`config.mk`:
```
export PLATFORM = asap7
export DESIGN_NAME = fifo_rd_packer
export DESIGN_NICKNAME = d
export VERILOG_FILES = /design/src/rtl/fifo_pkg.sv /design/src/rtl/fifo_out_slot.sv /design/src/rtl/fifo_rd_packer.sv
export SDC_FILE = /design/constraint.sdc
export NUM_CORES = 1
export LEC_CHECK = 0
export BUFFER_PORTS_ARGS = -buffer_cell BUFx2_ASAP7_75t_R
export CAP_MARGIN = 20
export CORE_AREA = 2 2 12.7 11.8
export CORNER = BC
export CTS_CLUSTER_SIZE = 30
export DETAILED_ROUTE_END_ITERATION = 12
export DIE_AREA = 0 0 14.7 13.8
export GPL_ROUTABILITY_DRIVEN = 1
export HOLD_SLACK_MARGIN = 15.0
export MAX_ROUTING_LAYER = M5
export PLACE_DENSITY = 0.7
export SETUP_SLACK_MARGIN = 15.0
export SLEW_MARGIN = 5
export SYNTH_ARGS = -nofsm -noshare
export SYNTH_HDL_FRONTEND = slang
export SYNTH_SLANG_ARGS = --single-unit
export TNS_END_PERCENT = 30
```
`constraint.sdc`:
```
# times in ps, capacitances in fF
create_clock -name rclk -period 521 [get_ports rclk]
set_input_delay 26.05 -clock rclk [delete_from_list [all_inputs] [get_ports rclk]]
set_output_delay 26.05 -clock rclk [all_outputs]
set_load 0.5 [all_outputs]
```
`src/rtl/fifo_pkg.sv`:
```
// fifo_pkg: shared types and sizing helpers for the async FIFO read side.
package fifo_pkg;

   localparam int DATA_WIDTH = 8;

   typedef enum logic [1:0] {FILL, HOLD, FLUSH} rd_pack_state_t;

   function automatic int cnt_width(input int pack);
      return $clog2(pack) + 1;
   endfunction

endpackage

```
`src/rtl/fifo_out_slot.sv`:
```
// fifo_out_slot: one-entry valid/ready output register for the read packer.
// slot_free_o tells the packer a new word may be loaded on this edge.
module fifo_out_slot
   import fifo_pkg::*;
#(
   parameter int W = 4 * DATA_WIDTH,
   parameter int K = 4
) (
   input  logic         clk_i,
   input  logic         rst_i,
   input  logic         load_i,
   input  logic [W-1:0] data_i,
   input  logic [K-1:0] keep_i,
   input  logic         ready_i,
   output logic [W-1:0] data_o,
   output logic [K-1:0] keep_o,
   output logic         valid_o,
   output logic         slot_free_o
);

   logic [W-1:0] data_q;
   logic [K-1:0] keep_q;
   logic         valid_q;

   assign slot_free_o = !valid_q || ready_i;

   always_ff @(posedge clk_i) begin
      if (rst_i) begin
         valid_q <= 1'b0;
         data_q  <= '0;
         keep_q  <= '0;
      end else if (load_i) begin
         valid_q <= 1'b1;
         data_q  <= data_i;
         keep_q  <= keep_i;
      end else if (ready_i) begin
         valid_q <= 1'b0;
      end
   end

   assign data_o  = data_q;
   assign keep_o  = keep_q;
   assign valid_o = valid_q;

endmodule

```
`src/rtl/fifo_rd_packer.sv`:
```
// fifo_rd_packer: drains FIFO entries and packs PACK of them per output word.
// Define FLUSH_TIMEOUT_EN to flush partial words after TIMEOUT idle cycles.
module fifo_rd_packer
   import fifo_pkg::*;
#(
   parameter int data_width = DATA_WIDTH,
   parameter int PACK       = 4,
   parameter int TIMEOUT    = 16
) (
   input  logic                       rclk,
   input  logic                       r_rst,
   input  logic                       empty,
   output logic                       r_en,
   input  logic [data_width-1:0]      data_out,
   output logic [PACK*data_width-1:0] m_data,
   output logic [PACK-1:0]            m_keep,
   output logic                       m_valid,
   input  logic                       m_ready
);

   localparam int CW = cnt_width(PACK);
   localparam int LW = $clog2(PACK);
   localparam int WW = PACK * data_width;
   localparam logic [CW-1:0] FULL = CW'(PACK);
   localparam logic [CW-1:0] LAST = CW'(PACK - 1);

   if (PACK < 2 || (PACK & (PACK - 1)) != 0 || TIMEOUT < 1) begin : g_bad_cfg
      $error("fifo_rd_packer: PACK must be a power of 2 >= 2, TIMEOUT >= 1");
   end

   rd_pack_state_t state_q, state_d;
   logic [CW-1:0]  cnt_q, cnt_d;
   logic           rd_pend_q;
   logic [WW-1:0]  pack_q, pack_d;
   logic [WW-1:0]  load_data;
   logic [PACK-1:0] load_keep;
   logic [LW-1:0]  lane;
   logic [CW:0]    in_flight;
   logic           slot_free, load, full_now, fill_last;
   logic           move_full, flushing, flush_go;

   // A word completes either already full or via the entry landing now.
   assign full_now  = (cnt_q == FULL);
   assign fill_last = (cnt_q == LAST) && rd_pend_q;
   assign move_full = (full_now || fill_last) && slot_free
                      && (state_q != FLUSH);
   assign in_flight = {1'b0, cnt_q} + {{CW{1'b0}}, rd_pend_q};

   assign r_en = !empty && !r_rst && (state_q != FLUSH)
                 && (in_flight < {1'b0, FULL} || move_full);

   assign load = move_full || flushing;

   always_comb begin
      load_data = pack_q;
      if (fill_last)
         load_data[WW-1 -: data_width] = data_out;
   end

`ifdef FLUSH_TIMEOUT_EN
   localparam int IW = $clog2(TIMEOUT + 1);

   logic [IW-1:0] idle_q, idle_d;

   always_comb begin
      idle_d = '0;
      if (state_q == FILL && cnt_q != '0 && !full_now && !rd_pend_q)
         idle_d = (idle_q == IW'(TIMEOUT)) ? idle_q : idle_q + IW'(1);
   end

   // Defer the flush if a read is being issued; its capture restarts idling.
   assign flush_go = (idle_d == IW'(TIMEOUT)) && !r_en && (state_q == FILL);
   assign flushing = (state_q == FLUSH) && slot_free;

   always_comb begin
      load_keep = '1;
      if (flushing)
         for (int i = 0; i < PACK; i++)
            load_keep[i] = (CW'(i) < cnt_q);
   end

   always_ff @(posedge rclk) begin
      if (r_rst)
         idle_q <= '0;
      else
         idle_q <= idle_d;
   end
`else
   assign flush_go  = 1'b0;
   assign flushing  = 1'b0;
   assign load_keep = '1;
`endif

   always_comb begin
      pack_d  = pack_q;
      cnt_d   = cnt_q;
      state_d = state_q;
      lane    = cnt_q[LW-1:0];
      if (load) begin
         pack_d = '0;
         cnt_d  = '0;
         lane   = '0;
      end
      if (rd_pend_q && !(load && fill_last)) begin
         pack_d[lane*data_width +: data_width] = data_out;
         cnt_d = cnt_d + CW'(1);
      end
      unique case (state_q)
         FLUSH:   state_d = flushing ? FILL : FLUSH;
         default: state_d = flush_go ? FLUSH
                            : ((cnt_d == FULL) ? HOLD : FILL);
      endcase
   end

   always_ff @(posedge rclk) begin
      if (r_rst) begin
         state_q   <= FILL;
         cnt_q     <= '0;
         rd_pend_q <= 1'b0;
         pack_q    <= '0;
      end else begin
         state_q   <= state_d;
         cnt_q     <= cnt_d;
         rd_pend_q <= r_en;
         pack_q    <= pack_d;
      end
   end

   fifo_out_slot #(
      .W (WW),
      .K (PACK)
   ) u_slot (
      .clk_i       (rclk),
      .rst_i       (r_rst),
      .load_i      (load),
      .data_i      (load_data),
      .keep_i      (load_keep),
      .ready_i     (m_ready),
      .data_o      (m_data),
      .keep_o      (m_keep),
      .valid_o     (m_valid),
      .slot_free_o (slot_free)
   );

endmodule

```
# Word level (Yosys, flattened, before mapping)
# Cells that the tools add are included.
# classes
n_bitwise,0
mul,0
order_cmp,1
eq_ne,5
n_reduce_logical,17
n_addsub,3
n_div,0
n_mux,11
shift,2
# op_table
operator,count
two-way mux 32 bit,2
negation 5 -> 34 bit,1
variable shift 8 x 34 -> 32 bit (first input constant),1
variable part select 8 x 34 -> 32 bit,1
bitwise mux 32 bit,1
logical AND 1 bit,8
two-way mux 8 bit,1
== test 3 bit (second input constant),2
two-way mux 3 bit,2
adder 3 x 1 -> 4 bit,1
logical NOT 1 bit,4
less-than comparator 4 x 3 -> 1 bit (second input constant),1
two-way mux 2 bit,2
adder 3 x 1 -> 3 bit (second input constant),1
== test 3 x 2 -> 1 bit (second input constant),1
logical OR 1 bit,3
two-way mux 1 bit,3
== test 2 bit (second input constant),1
inequality test 2 bit (second input constant),1
nonzero test 2 bit,1
OR reduction 2 bit,1
# word_totals
in_bits,12
latchBits,0
wordCells,47
output_inout_bits,38
ff_bits,72
ram_bits,0
rom_bits,0
n_memories,0

# Depth between registers and ports, before layout
# depth
word_depth,12
depth_mapped,7
depth_no_buf,4

# Cells and area by module
# Synthesis repeated with hierarchy kept, for this count alone.
# unflattened
cells_unflattened,406
area_unflattened_um2,51.074
# modules_own_cells
module,area_each_um2,instances,seq_area_each_um2,cells_per_inst
fifo_rd_packer,26.769,1,11.081,209
fifo_out_slot,24.305,1,10.789,197

# Worst setup path before layout
# OpenSTA, ideal clock, no wires.
# synth_path
path_kind,register -> register
startpoint,reg cnt_q[1]
endpoint,reg pack_q[24]
arrival_time_ps,166.3
setup_time_ps,15.2
period_less_slack_ps,181.5
setup_slack_ps,339.5
n_path_buf,3
stages_incl_launch_ff,8
t_required_ps,505.8
cell_sequence,DFFHQNx1 > BUFx6f > NOR3x2 > NAND2x2 > AO21x1 > BUFx6f > BUFx6f > AND3x2
# synth_between
elab_chain_cells,10
word_cells_on_any_way,16
classes_between,add/sub (1); eq/ne (2); shift (2); mux (4); reduce/logical (7)
# synth_lines
item,line_no,source
start: declaration,fifo_rd_packer.sv:32,"logic [CW-1:0] cnt_q, cnt_d;"
start signal: assignment,fifo_rd_packer.sv:123,cnt_q <= cnt_d;
== test 3 x 2 -> 1 bit,fifo_rd_packer.sv:44,assign fill_last = (cnt_q == LAST) && rd_pend_q;
logical AND 1 bit,fifo_rd_packer.sv:44,
logical OR 1 bit,fifo_rd_packer.sv:45,assign move_full = (full_now || fill_last) && slot_free
logical AND 1 bit,fifo_rd_packer.sv:45,
logical AND 1 bit,fifo_rd_packer.sv:46,&& (state_q != FLUSH);
two-way mux 2 bit,fifo_rd_packer.sv:99,if (load) begin
negation 5 -> 34 bit,fifo_rd_packer.sv:105,pack_d[lane*data_width +: data_width] = data_out;
variable part select 8 x 34 -> 32 bit or variable shift 8 x 34 -> 32 bit (tied branches),fifo_rd_packer.sv:105,
bitwise mux 32 bit,fifo_rd_packer.sv:105,
two-way mux 32 bit *,fifo_rd_packer.sv:104,if (rd_pend_q && !(load && fill_last)) begin
end signal: assignment,fifo_rd_packer.sv:125,pack_q <= pack_d;
end: declaration,fifo_rd_packer.sv:34,"logic [WW-1:0] pack_q, pack_d;"
# Mark *: on every way between the ends. The rest lies on a longest branch, timed or not.
# A chain may end at the register's enable or synchronous reset.

# Worst setup path after layout
# layout_path
startpoint,reg cnt_q[2]
endpoint,"reg, netlist name u_slot.keep_o[0]"
# layout_between
elab_chain_cells,5
word_cells_on_any_way,6
classes_between,eq/ne (2); reduce/logical (4)
# layout_lines
item,line_no
== test 3 x 2 -> 1 bit,fifo_rd_packer.sv:44
logical AND 1 bit,fifo_rd_packer.sv:44
logical OR 1 bit *,fifo_rd_packer.sv:45
logical AND 1 bit *,fifo_rd_packer.sv:45
logical AND 1 bit *,fifo_rd_packer.sv:46
# Marked as above.

==> results <==
- The first routing iteration left 159 violations.
- In this run the worst setup path terminates at u_slot.keep_o[0].
- The final number of hold-violating endpoints was 0.
- The number of nets in the synthesized netlist is 364.
- The worst register-to-register path begins at cnt_q[2].
- Internal power comes to 0.3053 mW.
- Using the TritonRoute via totals, the vias-per-cell ratio works out to 7.118.
- At the end of the flow, the number of nets in the layout was 404.
- The CTS buffer count is 9.
- The total length of routed M4 wires is 90 µm.
- For the pin with the worst max-slew slack, the measured transition is 190.9 ps.
- For this run the aggregate overflow at the end of global routing stands at 0.
- The run finished with clean final reports.
- The wire length per cell is ~2 µm.
- The overall die area is between 200 and 250 µm².
- The type of the worst setup path is flop to flop.
- In this run the power spent charging and discharging nets is ~0.090 mW.
- After detailed routing, the total wire length is 933 µm.
- The area of the multi-input gates is 23.42 µm².
- Counting every instance in the synthesized netlist gives 352.
- The share of final-layout standard cells stronger than drive strength 1 is around 32%.
- The floorplan step set the die height to approximately 14 µm.
- The placeable core region is 100.5 µm².
- The CTS tree is built.
- The post-synthesis cell type count is 27.
- The remaining design rule violation count is 0.
- Setup violations remaining at the end of the flow were counted as 0.
- The global-route wire length before repair is 1.493 mm.
- Dividing the final minimum period by the clock period gives a little under three fifths.
- Power spread over the standard cell area amounts to 7176 nW/µm².
- The HPWL after detailed placement is 629.8 µm.
- The detailed-route via count is about 3,300.
- The number of cells on the worst reg-to-reg path is 4.
- In the final layout, flip-flops and latches occupy 21.00 µm².
- The power share of the sequential group is 54.5%.
- The congestion estimate from routability-driven global placement came to 0.6579.
- Headroom to the max-slew limit came out at 40.34%.
- The count of pins over their slew limit is 0.
- The synthesized flop and latch total is slightly above 70.
- Relative to the synthesized area, the layout overhead comes to 10.64%.
- The number of I/O pins is 50.
- The mapped netlist covers 49.73 µm².
- The arrival time of the worst setup path is around 330 ps.
- The clock slew at the register clock pins of the worst setup and hold paths is about 17 ps.
- Global routing used 7.248% of the available tracks.
- The later pin in the worst-skew pair is clocked with a latency of 46 ps.
- The launch point of the worst path is cnt_q[2].
- Combinational logic is responsible for 6.1% of the overall power.
- Summed over all cells, the static leakage comes to 33.63 nW.
- The reg-to-reg endpoint is u_slot.keep_o[0].
- The count of port buffers added during placement is 49.
- The largest net degree at the start of global routing is 59.
- The clock power share is 39.4%.
- The maximum root-to-sink buffer count is 2.
- The count of antenna-violating nets left after detailed routing is 0.
- The effective utilization at floorplan is 49.47%.
- The library cells used most frequently in the layout, excluding fill and tap cells, are DFFHQNx1 (72), BUFx2 (61), INVx1 (41).
- The clock net in this run drives a total of just over 70 sinks.
- After detailed routing, the wire length on M2 is slightly above 400 µm.
- The startpoint identified for the worst hold timing path is data_out[6].
- The mean instance size in the synthesized netlist is 0.1413 µm².
- CTS built an H-tree with a depth of 3.
- The number of inserted filler cells in the final layout is between 500 and 600.
- The net switching fraction of the power is 22.67%.
- STA classifies the critical path endpoint as a flop.
- The final core utilization is around 55%.
- The clock root buffer master is BUFx4.
- The minimum clock period is ~300 ps.
- The post-synthesis sequential area ratio is 42.22%.
- The number of global-route vias before repair is a little under 3,000.
- The class of the most critical hold timing path is input pin to flop.
- STA classifies the critical path startpoint as a flop.
- In this run the register-to-register setup slack is around 230 ps.
- Setup repair after global routing left no endpoint under its margin.
- The library cell used most frequently in the layout, excluding fill and tap cells, is DFFHQNx1.
- The maximum net fanout on the critical path is 27.
- Static timing analysis puts the maximum clock frequency at about 3400 MHz.
- In this run the post-CTS setup repair buffer count came out at 0.
- The max-cap check violation count is 0.
- The width of the chip is 14.70 µm.
- The first detailed-routing pass took 4 iterations.
- Setup total negative slack on the finished layout was measured at 0 ps.
- The worst-case IR drop observed on VDD is 2.790 mV.
- Row generation in the floorplan step produced 35 rows.
- STA puts the critical path data required time at 559 ps.
- Wire segments on M3 add up to 386 µm in the final route.
- The number of antenna cells inserted is 0.
- The clock tree skew after final layout is roughly 2.5 ps.
- For this run, the number of Yosys warnings is 1.
-- critical path, stage by stage, from the launching register on --
cell      delay (ps)
DFFHQNx1          80
INVx1             22
AND3x1            68
OA21x2            74
OA21x2            29
-- flip-flops by register name, indices dropped and copies added, names as in the netlist --
| name | count |
|---|---|
| rd_pend_q | 1 |
| cnt_q | 3 |
| pack_q | 32 |
| state_q | 2 |
| u_slot.valid_o | 1 |
| u_slot.keep_o | 1 |
| u_slot.data_o | 32 |
-- routing by layer --
metal  vias up  track usage, %  share of wire (%)
M6           0               -                  0
M1        1324               -                  -
M2        1770           14.52                 44
M7           -               -                  0
M5           0           2.240                4.7
M4          38           2.306                9.6
M3         185           8.630                 41
-- layout make-up --
class,count,area share [%]
repair buffers,63,8.744
well taps,70,3.710
clock inverters,1,0.1325
inverters,43,3.471
flip-flops and latches,72,38.16
clock buffers,14,3.233
multi-input cells,203,42.55
-- logic make-up (layout without fill, tap and decap cells) --
kind of cell,Yosys count,after routing,synth area share [%]
DFF,72,72,42.22
buffers and inverters,77,121,10.70
xor gates and xnor gates,1,1,0.3225
AOI/OAI and AO/OA,117,117,30.90
and+or+nand+nor,85,85,15.86
-- cell usage after synthesis --
master,instances,area [µm²]
OAI21x1,1,0.1166
INVx2,2,0.1166
BUFx6f,7,1.021
AOI211x1,24,4.199
AOI21x1,9,1.050
NOR3x2,1,0.2916
OA21x2,4,0.4082
NAND2x1,9,0.7873
OR3x1,30,2.624
AO221x1,8,1.166
AND4x1,1,0.1021
AO21x1,19,1.662
OA211x2,28,3.266
AND3x1,14,1.225
NOR2x1,16,1.400
INVx1,41,1.793
XOR2x2,1,0.1604
DFFHQNx1,72,21.00
OR2x2,1,0.08748
AND3x2,8,0.8165
OAI22x1,24,3.499
BUFx2,24,1.750
BUFx12f,2,0.5249
AND2x4,1,0.1458
NAND2x2,1,0.1458
BUFx4f,1,0.1166
AND2x2,3,0.2624
-- power groups by stage --
stage               registers, mW  clock network, mW  logic [mW]
floorplan                   0.221                  0      0.0205
global placement            0.223                  0      0.0219
detailed placement          0.223                  0      0.0220
CTS                         0.215              0.157      0.0240
global route                0.215              0.163      0.0250
finish                      0.215              0.156      0.0240
-- per-stage QoR --
step / instances / hold WS [ps] / power [mW] / worst slack, ps / area (µm²)
after CTS: 465 / 17.84 / 0.3964 / 194.4 / 54.76
after global routing: 466 / 16.98 / 0.4036 / 216.6 / 55.02
after floorplan: 352 / 37.02 / 0.2415 / 339.5 / 49.73
after detailed placement: 439 / 40.08 / 0.2449 / 190.3 / 52.11
final: 466 / 19.20 / 0.3949 / 227.2 / 55.02
after global placement: 439 / 40.25 / 0.2448 / 197.1 / 52.11
-- how the worst min path moves through the flow --
stage / to / slack [ps] / depth (start not counted)
2_1_floorplan: pack_q[16] / 37 / 2
3_3_place_gp: u_slot.data_o[0] / 40 / 1
3_5_place_dp: u_slot.data_o[17] / 40 / 1
4_1_cts: pack_q[16] / 18 / 4
5_1_grt: pack_q[16] / 17 / 4
6_report: pack_q[6] / 19 / 4
-- repair_timing --
action	in CTS	in global routing
hold endpoints to repair	36	0
hold buffers	11	0
resized for setup	0	0
(Power assumes the default switching activity.)
